==> src/rtl/pipelined_addsub.sv <==
// Pipelined ripple-carry adder/subtractor: WIDTH bits resolved CHUNK bits per stage with registered carries.
// Define PIPELINED_ADDSUB_SAT_EN to saturate out_sum on signed overflow.
module pipelined_addsub #(
    parameter int WIDTH  = 16,
    parameter int STAGES = 4
) (
    input  logic             clk,
    input  logic             rst,
    input  logic             in_valid,
    output logic             in_ready,
    input  logic [WIDTH-1:0] in_a,
    input  logic [WIDTH-1:0] in_b,
    input  logic             in_cin,
    input  logic             in_sub,
    output logic             out_valid,
    input  logic             out_ready,
    output logic [WIDTH-1:0] out_sum,
    output logic             out_cout,
    output logic             out_ovf
);
    localparam int CHUNK = WIDTH / STAGES;

    logic [STAGES-1:0]            valid_q;
    logic [STAGES-1:0][WIDTH-1:0] a_q;
    logic [STAGES-1:0][WIDTH-1:0] b_q;
    logic [STAGES-1:0][WIDTH-1:0] sum_q;
    logic [STAGES-1:0]            carry_q;
    logic [STAGES-1:0]            sub_q;
    logic                         ovf_q;

    logic [STAGES-1:0]            adv;
    logic                         full_tail;
    logic [STAGES-1:0]            src_valid;
    logic [STAGES-1:0]            src_c;
    logic [STAGES-1:0]            src_sub;
    logic [STAGES-1:0][WIDTH-1:0] src_a;
    logic [STAGES-1:0][WIDTH-1:0] src_b;
    logic [STAGES-1:0][WIDTH-1:0] src_sum;
    logic [STAGES-1:0][WIDTH-1:0] sum_d;
    logic [STAGES-1:0]            carry_d;
    logic [CHUNK:0]               chunk_res;
    logic                         msb_cin;
    logic [WIDTH-1:0]             fin_sum;
    logic                         fin_cout;
    logic                         fin_ovf;
    logic                         unused_last;

    // Stage k may move when some stage from k to the output is empty, or the consumer takes the result.
    always_comb begin
        adv       = '0;
        full_tail = 1'b1;
        for (int k = STAGES - 1; k >= 0; k--) begin
            full_tail = full_tail & valid_q[k];
            adv[k]    = out_ready | ~full_tail;
        end
    end

    always_comb begin
        src_valid    = '0;
        src_c        = '0;
        src_sub      = '0;
        src_a        = '0;
        src_b        = '0;
        src_sum      = '0;
        src_valid[0] = in_valid;
        src_a[0]     = in_a;
        src_b[0]     = in_sub ? ~in_b : in_b;
        src_c[0]     = in_sub ^ in_cin;
        src_sub[0]   = in_sub;
        for (int k = 1; k < STAGES; k++) begin
            src_valid[k] = valid_q[k-1];
            src_a[k]     = a_q[k-1];
            src_b[k]     = b_q[k-1];
            src_c[k]     = carry_q[k-1];
            src_sub[k]   = sub_q[k-1];
            src_sum[k]   = sum_q[k-1];
        end

        sum_d     = '0;
        carry_d   = '0;
        chunk_res = '0;
        for (int k = 0; k < STAGES; k++) begin
            chunk_res = {1'b0, src_a[k][k*CHUNK +: CHUNK]}
                      + {1'b0, src_b[k][k*CHUNK +: CHUNK]}
                      + {{CHUNK{1'b0}}, src_c[k]};
            sum_d[k]                  = src_sum[k];
            sum_d[k][k*CHUNK +: CHUNK] = chunk_res[CHUNK-1:0];
            carry_d[k]                = chunk_res[CHUNK];
        end
    end

    // Carry into the MSB is recovered from the MSB sum bit rather than split out of the chunk adder.
    always_comb begin
        msb_cin  = src_a[STAGES-1][WIDTH-1] ^ src_b[STAGES-1][WIDTH-1] ^ sum_d[STAGES-1][WIDTH-1];
        fin_ovf  = carry_d[STAGES-1] ^ msb_cin;
        fin_cout = carry_d[STAGES-1] ^ src_sub[STAGES-1];
`ifdef PIPELINED_ADDSUB_SAT_EN
        if (fin_ovf) begin
            fin_sum = src_a[STAGES-1][WIDTH-1] ? {1'b1, {(WIDTH-1){1'b0}}} : {1'b0, {(WIDTH-1){1'b1}}};
        end else begin
            fin_sum = sum_d[STAGES-1];
        end
`else
        fin_sum = sum_d[STAGES-1];
`endif
    end

    always_ff @(posedge clk or posedge rst) begin
        if (rst) begin
            valid_q <= '0;
            a_q     <= '0;
            b_q     <= '0;
            sum_q   <= '0;
            carry_q <= '0;
            sub_q   <= '0;
            ovf_q   <= 1'b0;
        end else begin
            for (int k = 0; k < STAGES; k++) begin
                if (adv[k]) begin
                    valid_q[k] <= src_valid[k];
                    a_q[k]     <= src_a[k];
                    b_q[k]     <= src_b[k];
                    sub_q[k]   <= src_sub[k];
                    if (k == STAGES - 1) begin
                        sum_q[k]   <= src_valid[k] ? fin_sum : '0;
                        carry_q[k] <= src_valid[k] & fin_cout;
                    end else begin
                        sum_q[k]   <= sum_d[k];
                        carry_q[k] <= carry_d[k];
                    end
                end
            end
            if (adv[STAGES-1]) begin
                ovf_q <= src_valid[STAGES-1] & fin_ovf;
            end
        end
    end

    assign unused_last = ^{a_q[STAGES-1], b_q[STAGES-1], sub_q[STAGES-1]};

    assign in_ready  = adv[0];
    assign out_valid = valid_q[STAGES-1];
    assign out_sum   = sum_q[STAGES-1];
    assign out_cout  = carry_q[STAGES-1];
    assign out_ovf   = ovf_q;

endmodule
==> config.mk <==
export PLATFORM = asap7
export DESIGN_NAME = pipelined_addsub
export DESIGN_NICKNAME = d
export VERILOG_FILES = /design/src/rtl/pipelined_addsub.sv
export SDC_FILE = /design/constraint.sdc
export NUM_CORES = 1
export LEC_CHECK = 0
export BUFFER_PORTS_ARGS = -buffer_cell BUFx2_ASAP7_75t_R
export CAP_MARGIN = 20
export CORE_MARGIN = 2
export CORE_UTILIZATION = 50
export CORNER = BC
export CTS_BUF_LIST = BUFx4_ASAP7_75t_R
export CTS_CLUSTER_DIAMETER = 8
export DETAILED_ROUTE_END_ITERATION = 7
export PLACE_DENSITY = 0.71
export RECOVER_POWER = 50
export REMOVE_ABC_BUFFERS = 1
export SETUP_SLACK_MARGIN = 2.0
export SLEW_MARGIN = 20
export SYNTH_ARGS = -nofsm -noshare
export SYNTH_HDL_FRONTEND = slang
export SYNTH_SLANG_ARGS = --single-unit
==> constraint.sdc <==
# times in ps, capacitances in fF
create_clock -name clk -period 380 [get_ports clk]
set_clock_uncertainty 15 [all_clocks]
set_input_delay 76 -clock clk [delete_from_list [all_inputs] [get_ports clk]]
set_output_delay 76 -clock clk [all_outputs]
set_load 5 [all_outputs]
==> asap7_excerpts/config.mk <==
# From asap7/config.mk (excerpt)
# The design's config.mk overrides what is set with ?=.
export DONT_USE_CELLS          = *x1p*_ASAP7* *xp*_ASAP7*
export DONT_USE_CELLS          += SDF* ICG*
export MIN_ROUTING_LAYER       ?= M2
export MIN_CLK_ROUTING_LAYER   ?= M4
export MAX_ROUTING_LAYER       ?= M7
==> asap7_excerpts/tech.lef <==
# From asap7/lef/asap7_tech_1x_201209.lef (excerpt)
LAYER M2
  TYPE ROUTING ;
  DIRECTION HORIZONTAL ;
  WIDTH 0.018 ;
  PITCH 0.045 0.036 ;
END M2
LAYER M3
  TYPE ROUTING ;
  DIRECTION VERTICAL ;
  PITCH 0.036 ;
  WIDTH 0.018 ;
END M3
LAYER M4
  TYPE ROUTING ;
  DIRECTION HORIZONTAL ;
  PITCH 0.048 ;
  WIDTH 0.024 ;
END M4
LAYER M5
  TYPE ROUTING ;
  DIRECTION VERTICAL ;
  PITCH 0.048 ;
  WIDTH 0.024 ;
END M5
LAYER M6
  TYPE ROUTING ;
  DIRECTION HORIZONTAL ;
  PITCH 0.064 ;
  WIDTH 0.032 ;
END M6
LAYER M7
  TYPE ROUTING ;
  DIRECTION VERTICAL ;
  PITCH 0.064 ;
  WIDTH 0.032 ;
  TYPE ROUTING ;
  DIRECTION VERTICAL ;
END M7
# From asap7/lef/asap7sc7p5t_28_R_1x_220121a.lef (excerpt)
SITE asap7sc7p5t
  CLASS CORE ;
  SIZE 0.054 BY 0.270 ;
END asap7sc7p5t
==> asap7_excerpts/setRC.tcl <==
# From asap7/setRC.tcl (excerpt)
# kohm/um and fF/um, for estimates until the routed wires are extracted.
set_layer_rc -layer M2 -resistance 4.62311E-02 -capacitance 1.84542E-01
set_layer_rc -layer M3 -resistance 3.63251E-02 -capacitance 1.53955E-01
set_layer_rc -layer M4 -resistance 2.03083E-02 -capacitance 1.89434E-01
set_layer_rc -layer M5 -resistance 1.93005E-02 -capacitance 1.71593E-01
set_layer_rc -layer M6 -resistance 1.18619E-02 -capacitance 1.76146E-01
set_layer_rc -layer M7 -resistance 1.25311E-02 -capacitance 1.47030E-01
set_wire_rc -signal -resistance 3.23151E-02 -capacitance 1.73323E-01
set_wire_rc -clock -resistance 5.13971E-02 -capacitance 1.44549E-01
==> asap7_excerpts/cells.lib <==
/* An excerpt, not the whole library; the values are those that the flow read. Cells: for some kinds
   of gate, the type with the most total area after synthesis of the first run. Some cells of the
   worst setup path after synthesis of the first run are included. Some of that path's arcs have
   their delay table, with only the index points near the path's slews and loads. Where several
   tables fit an arc's edges, the slowest sets its delay; tables that set no delay on this path are
   left out. Further tables are examples, with their first few index points only. All files have the
   units and conditions of the first. Everything else is left out. */
/* asap7/lib/NLDM/asap7sc7p5t_AO_RVT_FF_nldm_211120.lib.gz */
library (asap7sc7p5t_AO_RVT_FF_nldm_211120) {
  delay_model : table_lookup;
  capacitive_load_unit (1,ff);
  leakage_power_unit : "1pW";
  time_unit : "1ps";
  voltage_unit : "1V";
  nom_temperature : 0;
  nom_voltage : 0.77;
  operating_conditions (PVT_0P77V_0C) {
    process : 1;
    temperature : 0;
    voltage : 0.77;
  }
  lu_table_template (delay_template_7x7_x1) {
    variable_1 : input_net_transition;
    variable_2 : total_output_net_capacitance;
  }
  power_lut_template (power_template_7x7_x1) {
    variable_1 : input_transition_time;
    variable_2 : total_output_net_capacitance;
  }
  cell (AO21x1_ASAP7_75t_R) {
    area : 0.08748;
    pin (Y) {
      direction : output;
      function : "(A1 * A2) + (B)";
      max_capacitance : 46.08;
      timing () {
        related_pin : "A2";
        timing_sense : positive_unate;
        timing_type : combinational;
        cell_rise (delay_template_7x7_x1) {
          index_1 ("5, 10");
          index_2 ("0.72, 1.44, 2.88");
          values ( \
            "12.3905, 14.6609, 18.7278", \
            "13.773, 16.0403, 20.1113" \
          );
        }
      }
    }
    pin (A1) {
      direction : input;
      capacitance : 0.620008;
      rise_capacitance : 0.620008;
      fall_capacitance : 0.611597;
    }
    pin (A2) {
      direction : input;
      capacitance : 0.634173;
      rise_capacitance : 0.634173;
      fall_capacitance : 0.634001;
    }
    pin (B) {
      direction : input;
      capacitance : 0.634463;
      rise_capacitance : 0.626818;
      fall_capacitance : 0.634463;
    }
  }
  cell (AOI21x1_ASAP7_75t_R) {
    area : 0.11664;
    leakage_power () {
      value : 80.7926;
    }
    pin (Y) {
      direction : output;
      function : "(!A1 * !B) + (!A2 * !B)";
      max_capacitance : 23.04;
      internal_power () {
        related_pin : "B";
        when : "(!A1 * !A2)";
        rise_power (power_template_7x7_x1) {
          index_1 ("5, 10, 20");
          index_2 ("0.36, 0.72, 1.44");
          values ( \
            "0.3248, 0.329582, 0.334552", \
            "0.319334, 0.321987, 0.326667", \
            "0.323579, 0.324528, 0.326231" \
          );
        }
      }
    }
    pin (A1) {
      direction : input;
      capacitance : 1.23979;
      rise_capacitance : 1.22328;
      fall_capacitance : 1.23979;
    }
    pin (A2) {
      direction : input;
      capacitance : 1.08977;
      rise_capacitance : 1.08884;
      fall_capacitance : 1.08977;
    }
    pin (B) {
      direction : input;
      capacitance : 1.24162;
      rise_capacitance : 1.24162;
      fall_capacitance : 1.23913;
    }
  }
}
/* asap7/lib/NLDM/asap7sc7p5t_INVBUF_RVT_FF_nldm_220122.lib.gz */
library (asap7sc7p5t_INVBUF_RVT_FF_nldm_211120) {
  lu_table_template (delay_template_7x7_x1) {
    variable_1 : input_net_transition;
    variable_2 : total_output_net_capacitance;
  }
  cell (BUFx2_ASAP7_75t_R) {
    area : 0.0729;
    pin (Y) {
      direction : output;
      function : "A";
      max_capacitance : 92.16;
      timing () {
        related_pin : "A";
        timing_sense : positive_unate;
        timing_type : combinational;
        cell_fall (delay_template_7x7_x1) {
          index_1 ("5, 10, 20, 40");
          index_2 ("2.88, 5.76, 11.52");
          values ( \
            "15.6055, 19.421, 26.363", \
            "17.2451, 21.0313, 27.9712", \
            "20.3794, 24.1683, 31.066", \
            "25.2633, 29.1814, 36.1697" \
          );
        }
      }
    }
    pin (A) {
      direction : input;
      capacitance : 0.577042;
      rise_capacitance : 0.577042;
      fall_capacitance : 0.576706;
    }
  }
  cell (INVx1_ASAP7_75t_R) {
    area : 0.04374;
    pin (Y) {
      direction : output;
      function : "!A";
      max_capacitance : 46.08;
      timing () {
        related_pin : "A";
        timing_sense : negative_unate;
        timing_type : combinational;
        cell_fall (delay_template_7x7_x1) {
          index_1 ("20, 40");
          index_2 ("1.44, 2.88");
          values ( \
            "10.1602, 14.3589", \
            "13.0167, 18.6943" \
          );
        }
      }
    }
    pin (A) {
      direction : input;
      capacitance : 0.683716;
      rise_capacitance : 0.683678;
      fall_capacitance : 0.683716;
    }
  }
}
/* asap7/lib/NLDM/asap7sc7p5t_SIMPLE_RVT_FF_nldm_211120.lib.gz */
library (asap7sc7p5t_SIMPLE_RVT_FF_nldm_250407) {
  lu_table_template (delay_template_7x7) {
    variable_1 : input_net_transition;
    variable_2 : total_output_net_capacitance;
  }
  cell (AND2x2_ASAP7_75t_R) {
    area : 0.08748;
    cell_leakage_power : 91.3895;
    leakage_power () {
      value : 91.3895;
    }
    pin (Y) {
      direction : output;
      function : "(A * B)";
      max_capacitance : 92.16;
    }
    pin (A) {
      direction : input;
      capacitance : 0.565527;
      rise_capacitance : 0.565527;
      fall_capacitance : 0.554236;
    }
    pin (B) {
      direction : input;
      capacitance : 0.577011;
      rise_capacitance : 0.576139;
      fall_capacitance : 0.577011;
    }
  }
  cell (FAx1_ASAP7_75t_R) {
    area : 0.20412;
    cell_leakage_power : 145.43;
    leakage_power () {
      value : 145.43;
    }
    pin (CON) {
      direction : output;
      function : "(!A * !B) + (!A * !CI) + (!B * !CI)";
      max_capacitance : 46.08;
      timing () {
        related_pin : "B";
        timing_sense : negative_unate;
        timing_type : combinational;
        when : "(A * !CI)";
        cell_fall (delay_template_7x7) {
          index_1 ("10, 20");
          index_2 ("1.44, 2.88");
          values ( \
            "16.6264, 22.5406", \
            "19.5495, 25.5166" \
          );
        }
      }
      timing () {
        related_pin : "CI";
        timing_sense : negative_unate;
        timing_type : combinational;
        when : "(!A * B)";
        cell_rise (delay_template_7x7) {
          index_1 ("10, 20, 40, 80");
          index_2 ("0.72, 1.44");
          values ( \
            "14.9002, 18.8075", \
            "17.9819, 21.8717", \
            "23.0376, 27.7676", \
            "29.8491, 36.0523" \
          );
        }
      }
    }
    pin (SN) {
      direction : output;
      function : "(A * B * !CI) + (A * !B * CI) + (!A * B * CI) + (!A * !B * !CI)";
      max_capacitance : 46.08;
    }
    pin (A) {
      direction : input;
      capacitance : 2.04328;
      rise_capacitance : 2.04328;
      fall_capacitance : 2.0414;
    }
    pin (B) {
      direction : input;
      capacitance : 2.24198;
      rise_capacitance : 2.23871;
      fall_capacitance : 2.24198;
    }
    pin (CI) {
      direction : input;
      capacitance : 1.65129;
      rise_capacitance : 1.64904;
      fall_capacitance : 1.65129;
    }
  }
  cell (XNOR2x2_ASAP7_75t_R) {
    area : 0.16038;
    pin (Y) {
      direction : output;
      function : "(A * B) + (!A * !B)";
      max_capacitance : 92.16;
      timing () {
        related_pin : "A";
        timing_sense : non_unate;
        timing_type : combinational;
        cell_rise (delay_template_7x7) {
          index_1 ("20, 40");
          index_2 ("1.44, 2.88");
          values ( \
            "23.9129, 26.1828", \
            "26.8231, 29.0927" \
          );
        }
      }
      timing () {
        related_pin : "A";
        timing_sense : negative_unate;
        timing_type : combinational;
        when : "!B";
        cell_fall (delay_template_7x7) {
          index_1 ("20, 40");
          index_2 ("1.44, 2.88");
          values ( \
            "28.2334, 30.7988", \
            "31.4746, 34.0404" \
          );
        }
      }
    }
    pin (A) {
      direction : input;
      capacitance : 1.08224;
      rise_capacitance : 1.07583;
      fall_capacitance : 1.08224;
    }
    pin (B) {
      direction : input;
      capacitance : 1.01434;
      rise_capacitance : 1.01434;
      fall_capacitance : 0.918217;
    }
  }
  cell (XOR2x2_ASAP7_75t_R) {
    area : 0.16038;
    cell_leakage_power : 157.72;
    leakage_power () {
      value : 157.72;
    }
    pin (Y) {
      direction : output;
      function : "(A * !B) + (!A * B)";
      max_capacitance : 92.16;
    }
    pin (A) {
      direction : input;
      capacitance : 0.995826;
      rise_capacitance : 0.918719;
      fall_capacitance : 0.995826;
    }
    pin (B) {
      direction : input;
      capacitance : 1.08174;
      rise_capacitance : 1.08174;
      fall_capacitance : 1.0752;
    }
  }
}
/* asap7/lib/NLDM/asap7sc7p5t_SEQ_RVT_FF_nldm_220123.lib */
library (asap7sc7p5t_SEQ_RVT_FF_nldm_220123) {
  power_lut_template (passive_power_template_7x1) {
    variable_1 : input_transition_time;
  }
  cell (DFFASRHQNx1_ASAP7_75t_R) {
    area : 0.37908;
    leakage_power () {
      value : 190.671;
    }
    pin (QN) {
      direction : output;
      function : "IQN";
      max_capacitance : 46.08;
    }
    pin (CLK) {
      direction : input;
      capacitance : 0.503152;
      rise_capacitance : 0.503152;
      fall_capacitance : 0.502958;
      internal_power () {
        when : "(!D * !RESETN * !SETN * !QN)";
        rise_power (passive_power_template_7x1) {
          index_1 ("5, 10, 20");
          values ( \
            "0.3345, 0.32966, 0.324972" \
          );
        }
      }
    }
    pin (D) {
      direction : input;
      capacitance : 0.623429;
      rise_capacitance : 0.623429;
      fall_capacitance : 0.620511;
    }
    pin (RESETN) {
      direction : input;
      capacitance : 0.802909;
      rise_capacitance : 0.802909;
      fall_capacitance : 0.800303;
    }
    pin (SETN) {
      direction : input;
      capacitance : 1.16446;
      rise_capacitance : 1.16211;
      fall_capacitance : 1.16446;
    }
    ff (IQN,IQNN) {
      clear : "!SETN";
      clocked_on : "CLK";
      next_state : "!D";
      preset : "!RESETN";
    }
  }
}
# Cells and area after synthesis of the first run, for the excerpt's cell types
# cell_type n total_area_um2
set synth_cells_by_type {}
lappend synth_cells_by_type {DFFASRHQNx1 100 37.908}
lappend synth_cells_by_type {AOI21x1 38 4.432}
lappend synth_cells_by_type {AND2x2 47 4.112}
lappend synth_cells_by_type {FAx1 14 2.858}
lappend synth_cells_by_type {AO21x1 31 2.712}
lappend synth_cells_by_type {XOR2x2 15 2.406}
lappend synth_cells_by_type {INVx1 52 2.274}
lappend synth_cells_by_type {XNOR2x2 8 1.283}
lappend synth_cells_by_type {BUFx2 16 1.166}
lappend synth_cells_by_type {{other types (17)} 99 9.856}
lappend synth_cells_by_type {total 420 69.007}

# Slew, load and delay along the worst setup path after synthesis of the first run
# No wires, ideal clock.
dict set report synth_launch {
  path_type {input -> register}
  port_arrival_ps 76.0
}
# cell_type arc edges input_slew_ps fanout output_load_fF arc_delay_ps t_out_ps
set synth_path_arcs {}
lappend synth_path_arcs {BUFx2 {A to Y} {fall to fall} 0.0 9 8.63 21.3 97.3}
lappend synth_path_arcs {BUFx2 {A to Y} {fall to fall} 24.2 10 9.75 30.0 127.3}
lappend synth_path_arcs {XNOR2x2 {A to Y} {fall to rise} 27.1 1 2.24 26.2 153.5}
lappend synth_path_arcs {FAx1 {B to CON} {rise to fall} 11.6 1 1.65 18.0 171.4}
lappend synth_path_arcs {FAx1 {CI to CON} {fall to rise} 26.0 1 0.68 19.3 190.7}
lappend synth_path_arcs {INVx1 {A to Y} {rise to fall} 28.4 2 2.31 14.3 205.0}
lappend synth_path_arcs {FAx1 {CI to CON} {fall to rise} 17.7 1 1.08 19.2 224.2}
lappend synth_path_arcs {XNOR2x2 {A to Y} {rise to fall} 29.9 1 0.92 28.9 253.1}
lappend synth_path_arcs {XNOR2x2 {B to Y} {fall to rise} 7.6 1 0.63 19.8 272.9}
lappend synth_path_arcs {AO21x1 {A2 to Y} {rise to rise} 6.6 1 0.62 12.5 285.4}
dict set report synth_path_end {
  arrival_ps 285.4
  t_required_ps 350.3
  path_slack_ps 64.9
}

==> impl_metrics.env, run 1 <==
export IMPL_status="finished with violations"
export IMPL_violations="capacitance limit, slew limit"
export IMPL_synth_ff_type="DFFASRHQNx1"
export IMPL_synth_top_area_frac=0.549
export IMPL_cts_root_buf="BUFx4"
export IMPL_die_h_um=15.7
export IMPL_hold_viol=0
export IMPL_diodes=0
export IMPL_core_um2=132
export IMPL_wl_mm=1.03
export IMPL_gp_congestion=0.507
export IMPL_dp_cells=642
export IMPL_routedWlPerCell_um=1.56
export IMPL_dp_hpwl_um=784
export IMPL_start_kind="register"
export IMPL_grt_pass1_vias=3603
export IMPL_tightest_slew_ps=347
export IMPL_async_flop_share=1.00
export IMPL_fin_crit_sh=0.866
export IMPL_fin_cells=657
export IMPL_grt_max_degree=101
export IMPL_wl_m4_um=82
export IMPL_synthesis_area_per_instance_um2=0.164
export IMPL_synth_area_top_cells="DFFASRHQNx1, AOI21x1, AND2x2"
export IMPL_yosys_top_cells_count="DFFASRHQNx1, INVx1, AND2x2, AOI21x1, AO21x1"
export IMPL_relSlewSlack=-0.0839
export IMPL_port_buffers=57
export IMPL_maxCapViolCount=1
export IMPL_drt_iter0_markers=95
export IMPL_combPwrFrac=0.366
export IMPL_synthToLayoutAreaGrowth_pct=15.4
export IMPL_fin_util=0.602
export IMPL_yosysTopAreaCell="DFFASRHQNx1"
export IMPL_cp_end_kind="primary output"
export IMPL_viasPerCell=5.76
export IMPL_rows=42
export IMPL_cts_setup_buffers=0
export IMPL_clk_latency_ps=49
export IMPL_vias=3785
export IMPL_critPathKind="register to primary output"
export IMPL_timing_final_crit_period_ps=329
export IMPL_dieWidth_um=15.7
export IMPL_rsz0062_at_grt="no"
export IMPL_post_cts_resized=0
export IMPL_ys_seq_elements=100
export IMPL_drive_gt1_frac=0.291
export IMPL_hp_class="input port to register"
export IMPL_grt_overflow_total=0
export IMPL_grt_pass1_wl_mm=1.75
export IMPL_clockBufferDepth=2
export IMPL_peakVddDrop_uv=4700
export IMPL_report_final_slew_viol_count=79
export IMPL_start_util=0.522
export IMPL_power_frac_seq=0.475
export IMPL_clk_pin_slew_worst_paths_ps=21
export IMPL_switching_share=0.352
export IMPL_synth_cells=420
export IMPL_cts_tree="done"
export IMPL_static_leakage_power_nw=36.1
export IMPL_power_share_clock=0.159
export IMPL_setup_violations=0
export IMPL_nets=621
export IMPL_cp_max_fo=16
export IMPL_critPathArrivalTime_ps=238
export IMPL_clock_sinks=100
export IMPL_htreeDepth=3
export IMPL_track_usage=0.0535
export IMPL_ios=58
export IMPL_synth_area_um2=69.0
export IMPL_p_int_mw=0.813
export IMPL_drc=0
export IMPL_fmax_mhz=3040
export IMPL_yosysMostFrequentCell="DFFASRHQNx1"
export IMPL_ant_nets=0
export IMPL_synth_seq_area_share=0.549
export IMPL_powerDensity_nw_per_um2=15800
export IMPL_firstDrtPassIters=2
export IMPL_p_sw_mw=0.443
export IMPL_wl_m2_um=411
export IMPL_cts_buffers=9
export IMPL_die_area_um2=248
export IMPL_holdBufCountCts=0
export IMPL_yosys_warnings=1
export IMPL_wl_m3_um=488
export IMPL_ys_types=26
export IMPL_required_ps=289
-- registers in the layout, summed over array words and instances (netlist names) --
name and cells:
src_sum 12, out_sum 16, carry_q 4, out_ovf 1
valid_q 4, sub_q 3, a_q 24, b_q 24
fin_sum 12
-- power groups by stage --
stage          logic (mW)  clock network, mW  registers [mW]
2_1_floorplan       0.391                  0           0.600
3_3_place_gp        0.460                  0           0.606
3_5_place_dp        0.465                  0           0.608
4_1_cts             0.466              0.202           0.596
5_1_grt             0.486              0.214           0.604
6_report            0.460              0.200           0.596
-- worst max-delay path, cell delays in order, from the launching register on --
cell         delay, ps
DFFASRHQNx1         77
OR3x1               34
OR2x2               22
NOR2x2              24
INVx2                9
BUFx2               21
-- routing by layer --
metal | part of all wire | vias up | GRT usage
M1 | - | 1479 | -
M2 | 0.40 | 2119 | 0.122
M6 | 0 | 0 | 0
M5 | 0.046 | 0 | 0.0220
M4 | 0.080 | 38 | 0.0191
M7 | 0 | - | 0
M3 | 0.47 | 149 | 0.101
-- path summary, 6_finish.rpt --
path | start | endpoint | slack [ps] | depth (start not counted)
max reg2reg | valid_q[2] | src_sum[17] | 91 | 7
min | in_a[10] | a_q[10] | 22 | 2
min in group asynchronous | rst | out_sum[3] | 88 | 3
max | valid_q[2] | in_ready | 51 | 5
max in group asynchronous | rst | a_q[11] | 186 | 3
min reg2reg | out_sum[4] | out_sum[4] | 23 | 1
-- layout make-up --
class	instances	area [µm²]
tap	84	2.45
multi-input combinational	244	26.7
clock buffer	12	1.22
tie	100	4.37
clock inverter	3	0.190
inverter	53	2.35
fill	730	52.6
sequential	100	37.9
timing repair buffer	61	4.49
-- cell families after synthesis --
family	Yosys count	share of synthesized area
AO/OA/AOI/OAI	97	0.149
XOR/XNOR	23	0.0535
adder cells (fa/ha/maj)	17	0.0471
buffers and inverters	75	0.0638
flip-flops	100	0.549
other	1	0.000634
AND/OR/NAND/NOR	107	0.136
-- cells in the final DEF, fill, tap and decap left out, types with 4 or more instances in the layout --
cell,Yosys,routed
AND2x2,47,47
AND3x1,4,4
AO21x1,31,31
AOI21x1,38,38
BUFx2,16,58
BUFx4,0,12
DFFASRHQNx1,100,100
FAx1,14,14
INVx1,52,51
INVx2,1,4
NAND2x1,16,16
NOR2x1,22,22
OA21x2,12,12
OAI21x1,13,13
OR3x1,14,14
TIEHIx1,1,100
XNOR2x2,8,8
XOR2x2,15,15
-- through the flow --
step                      hold slack, ps  setup TNS [ps]  setup slack, ps  cell area (µm²)  total power [mW]
after global routing                19.3               0             38.9             79.6              1.30
after detailed placement            23.2               0             64.7             78.3              1.07
after CTS                           21.7               0             46.9             79.7              1.26
after global placement              23.0               0             69.0             78.3              1.07
after floorplan                     21.9            -472            -43.6             71.3             0.991
final                               22.0               0             50.8             79.6              1.26
Note: power is estimated with default switching activity, not from simulation.
==> inputs of run 2 (changes only) <==
--- a/config.mk
+++ b/config.mk
@@ -5,7 +5,6 @@
 export SDC_FILE = /design/constraint.sdc
 export NUM_CORES = 1
 export LEC_CHECK = 0
-export BUFFER_PORTS_ARGS = -buffer_cell BUFx2_ASAP7_75t_R
 export CAP_MARGIN = 20
 export CORE_MARGIN = 2
 export CORE_UTILIZATION = 50
@@ -13,7 +12,8 @@
 export CTS_BUF_LIST = BUFx4_ASAP7_75t_R
 export CTS_CLUSTER_DIAMETER = 8
 export DETAILED_ROUTE_END_ITERATION = 7
-export PLACE_DENSITY = 0.71
+export DONT_BUFFER_PORTS = 1
+export PLACE_DENSITY = 0.68
 export RECOVER_POWER = 50
 export REMOVE_ABC_BUFFERS = 1
 export SETUP_SLACK_MARGIN = 2.0
==> impl_metrics.env, run 2 (synthesized netlist as in run 1, its figures left out) <==
export IMPL_status="complete, no violations"
export IMPL_grt_pass1_wl_mm=1.75
export IMPL_cp_depth=4
export IMPL_fin_crit_sh=0.879
export IMPL_drive_gt1_frac=0.213
export IMPL_slowest_delay_ps=77
export IMPL_reg2reg_slack_ps=71
export IMPL_cp_max_fo=16
export IMPL_crit_path_cell_trace="OR3x1, OR2x2, NOR2x2, INVx2"
export IMPL_use_m4=0.0258
export IMPL_reg2reg_to="b_q[10]"
export IMPL_core_um2=132
export IMPL_cp_end_kind="primary output"
export IMPL_holdWs_ps=10.3
export IMPL_drt_iter0_markers=135
export IMPL_grt_use_m2=0.126
export IMPL_cts_buffers=9
export IMPL_setup_violations=0
export IMPL_ant_nets=0
export IMPL_htreeDepth=3
export IMPL_timing_final_crit_period_ps=334
export IMPL_holdBufCountCts=0
export IMPL_crit_path_top_delay_cell="DFFASRHQNx1"
export IMPL_nets=564
export IMPL_report_final_slew_viol_count=0
export IMPL_dpl_worst_slack_ps=78.4
export IMPL_vias=3645
export IMPL_fin_util=0.571
export IMPL_die_area_um2=248
export IMPL_wl_mm=1.04
export IMPL_drc=0
export IMPL_dieWidth_um=15.7
export IMPL_clock_sinks=100
export IMPL_dp_hpwl_um=784
export IMPL_min_delay_start="in_a[11]"
export IMPL_worstSetupEndpoint="in_ready"
export IMPL_routedWlPerCell_um=1.73
export IMPL_start_kind="register"
export IMPL_cts_root_buf="BUFx4"
export IMPL_clk_pin_slew_worst_paths_ps=21
export IMPL_grt_max_degree=56
export IMPL_start_util=0.522
export IMPL_die_h_um=15.7
export IMPL_static_leakage_power_nw=33.5
export IMPL_required_ps=289
export IMPL_clockBufferDepth=2
export IMPL_synthToLayoutAreaGrowth_pct=9.42
export IMPL_tightest_slew_ps=275
export IMPL_fin_total_pwr_mw=1.22
export IMPL_firstDrtPassIters=4
export IMPL_setup_ws_ps=45.8
export IMPL_crit_buf_inv=1
export IMPL_gp_congestion=0.516
export IMPL_crit_start="valid_q[2]"
export IMPL_relSlewSlack=0.139
export IMPL_fmax_mhz=2990
export IMPL_hp_class="input port to register"
export IMPL_maxCapViolCount=0
export IMPL_grt_pass1_vias=3465
export IMPL_top_usage_layer="M2"
export IMPL_ios=58
export IMPL_mostFrequentLayoutCells="DFFASRHQNx1, TIEHIx1, INVx1"
export IMPL_powerDensity_nw_per_um2=16100
export IMPL_post_cts_resized=0
export IMPL_track_usage=0.0545
export IMPL_timing_rr_start="valid_q[2]"
export IMPL_cp_top_family="simple AND/OR/NAND/NOR gates"
export IMPL_peakVddDrop_uv=4970
export IMPL_cts_tree="done"
export IMPL_port_buffers=0
export IMPL_grt_overflow_total=0
export IMPL_rsz0062_at_grt="no"
export IMPL_critPathArrivalTime_ps=243
export IMPL_cts_setup_buffers=0
export IMPL_clk_latency_ps=49
export IMPL_fin_cells=601
export IMPL_viasPerCell=6.06
export IMPL_reg2reg_depth=7
export IMPL_grt_use_m3=0.0953
export IMPL_dp_cells=585
export IMPL_hold_viol=0
export IMPL_diodes=0
export IMPL_rows=42
export IMPL_critPathKind="register to primary output"
==> run 2: changes by cell type in the layout (fill, tap and decap cells not counted) <==
cell   delta
BUFx2    -57
BUFx4     -1
INVx3     +2
INVx1     +1
INVx2     -1
==> run 2: per-layer routing <==
layer | vias up | wire, µm
M2 | 2082 | 420
M6 | 0 | 0
M7 | - | 0
M5 | 0 | 42
M1 | 1366 | -
M4 | 31 | 106
M3 | 166 | 472
==> run 2: layout make-up <==
cell class / instances / area [µm²]
clock buffer: 11 / 1.12
tap: 84 / 2.45
multi-input combinational: 244 / 26.7
tie: 100 / 4.37
sequential: 100 / 37.9
timing repair buffer: 4 / 0.335
clock inverter: 5 / 0.335
fill: 720 / 56.8
inverter: 53 / 2.33
==> run 2: worst min path at each step <==
stage,to,slack [ps],cells after the start
after floorplan,out_sum[12],22,1
after global placement,out_sum[0],23,1
after detailed placement,out_sum[11],23,1
after CTS,a_q[11],8,1
after global routing,a_q[11],7,1
final,a_q[11],10,1
==> run 2: metrics by stage <==
| step | TNS, ps | area [µm²] |
|---|---|---|
| 2_1_floorplan | -472 | 71.3 |
| 3_3_place_gp | 0 | 74.1 |
| 3_5_place_dp | 0 | 74.1 |
| 4_1_cts | 0 | 75.6 |
| 5_1_grt | 0 | 75.5 |
| 6_report | 0 | 75.5 |
==> run 2: report_power, final <==
group / total, mW / switching (mW) / internal [mW]
combinational: 0.418 / 0.233 / 0.186
sequential: 0.596 / 0.0793 / 0.517
clock: 0.203 / 0.128 / 0.0751
==> inputs of run 3 (changes only) <==
--- a/config.mk
+++ b/config.mk
@@ -7,13 +7,13 @@
 export LEC_CHECK = 0
 export CAP_MARGIN = 20
 export CORE_MARGIN = 2
-export CORE_UTILIZATION = 50
+export CORE_UTILIZATION = 48
 export CORNER = BC
 export CTS_BUF_LIST = BUFx4_ASAP7_75t_R
 export CTS_CLUSTER_DIAMETER = 8
 export DETAILED_ROUTE_END_ITERATION = 7
 export DONT_BUFFER_PORTS = 1
-export PLACE_DENSITY = 0.68
+export PLACE_DENSITY = 0.65
 export RECOVER_POWER = 50
 export REMOVE_ABC_BUFFERS = 1
 export SETUP_SLACK_MARGIN = 2.0
==> impl_metrics.env, run 3 (synthesized netlist as in run 1, its figures left out) <==
export IMPL_rsz0062_at_grt="no"
export IMPL_core_um2=139
export IMPL_viasPerCell=5.92
export IMPL_crit_start="valid_q[2]"
export IMPL_holdPathStages=1
export IMPL_fin_crit_sh=0.856
export IMPL_maxCapViolCount=0
export IMPL_cts_tree="done"
export IMPL_critPathArrivalTime_ps=234
export IMPL_timing_rr_start="valid_q[2]"
export IMPL_powerDensity_nw_per_um2=15900
export IMPL_static_leakage_power_nw=33.5
export IMPL_dp_hpwl_um=780
export IMPL_mostFrequentLayoutCells="DFFASRHQNx1, TIEHIx1, INVx1"
export IMPL_rows=43
export IMPL_holdBufCountCts=0
export IMPL_clockBufferDepth=2
export IMPL_nets=565
export IMPL_fmax_mhz=3070
export IMPL_dieWidth_um=16.0
export IMPL_place_area_um2=74.3
export IMPL_grt_use_m3=0.0856
export IMPL_wl_mm=1.03
export IMPL_clk_latency_ps=49
export IMPL_clk_pin_slew_worst_paths_ps=20
export IMPL_port_buffers=0
export IMPL_setup_ws_ps=54.6
export IMPL_vias=3562
export IMPL_drc=0
export IMPL_fill_cells=756
export IMPL_cp_end_kind="primary output"
export IMPL_ant_nets=0
export IMPL_cts_setup_buffers=0
export IMPL_die_area_um2=256
export IMPL_grt_use_m2=0.121
export IMPL_required_ps=289
export IMPL_dpl_worst_slack_ps=80.8
export IMPL_reg2reg_to="b_q[10]"
export IMPL_firstDrtPassIters=3
export IMPL_peakVddDrop_uv=4560
export IMPL_report_final_slew_viol_count=0
export IMPL_diodes=0
export IMPL_final_area_um2=75.5
export IMPL_worstSetupEndpoint="in_ready"
export IMPL_cts_buffers=9
export IMPL_fin_total_pwr_mw=1.20
export IMPL_hp_class="input port to register"
export IMPL_clock_sinks=100
export IMPL_relSlewSlack=0.287
export IMPL_start_kind="register"
export IMPL_use_m4=0.0259
export IMPL_routedWlPerCell_um=1.72
export IMPL_hold_viol=0
export IMPL_setup_violations=0
export IMPL_htreeDepth=3
export IMPL_drive_gt1_frac=0.211
export IMPL_grt_overflow_total=0
export IMPL_top_usage_layer="M2"
export IMPL_status="complete, no violations"
export IMPL_holdWs_ps=10.6
export IMPL_cts_root_buf="BUFx4"
export IMPL_start_util=0.498
export IMPL_die_h_um=16.0
export IMPL_multi_input_area_um2=26.7
export IMPL_grt_max_degree=67
export IMPL_tightest_slew_ps=228
export IMPL_critPathKind="register to primary output"
export IMPL_register_area_um2=37.9
export IMPL_track_usage=0.0514
export IMPL_reg2reg_slack_ps=87
export IMPL_grt_pass1_vias=3331
export IMPL_gp_congestion=0.527
export IMPL_drt_iter0_markers=67
export IMPL_reg2reg_depth=8
export IMPL_ios=58
export IMPL_post_cts_resized=0
export IMPL_synthToLayoutAreaGrowth_pct=9.36
export IMPL_grt_pass1_wl_mm=1.74
export IMPL_timing_final_crit_period_ps=325
export IMPL_cp_max_fo=20
## run 3: worst min path at each step
stage	from	to	slack [ps]
finish	in_a[11]	a_q[11]	11
global placement	out_sum[3]	out_sum[3]	23
CTS	in_a[15]	a_q[15]	9
detailed placement	out_sum[2]	out_sum[2]	23
global route	in_a[11]	a_q[11]	7
floorplan	out_sum[12]	out_sum[12]	22
## run 3: power by group
part	switching [mW]	internal (mW)	leakage [nW]
clock network	0.123	0.0670	0.908
logic	0.233	0.186	20.6
registers	0.0770	0.517	11.9
## run 3: layout make-up
cell class / count / share of cell area
tie: 100 / 0.0580
timing repair buffer: 5 / 0.00560
tap: 86 / 0.0332
multi-input combinational: 244 / 0.353
clock buffer: 10 / 0.0135
inverter: 53 / 0.0309
clock inverter: 4 / 0.00328
sequential: 100 / 0.502
## run 3: metrics by stage
step | setup TNS [ps] | cells | utilization
final | 0 | 602 | 0.545
after global routing | 0 | 602 | 0.545
after CTS | 0 | 602 | 0.545
after detailed placement | 0 | 588 | 0.536
after global placement | 0 | 588 | 0.536
after floorplan | -472 | 497 | -
## run 3: critical path, stage by stage, from the launching register on
cell	delay, ps
DFFASRHQNx1	40
BUFx3	24
OR3x1	28
OR2x2	22
NOR2x2	22
INVx2	38
## run 3: per-layer routing
layer  vias to the layer above  routed length (µm)  share of wire
M4                          31                 108           0.10
M6                           0                   0              0
M1                        1367                   -              -
M7                           -                   0              0
M2                        2027                 438           0.42
M5                           0                  42          0.041
M3                         137                 444           0.43
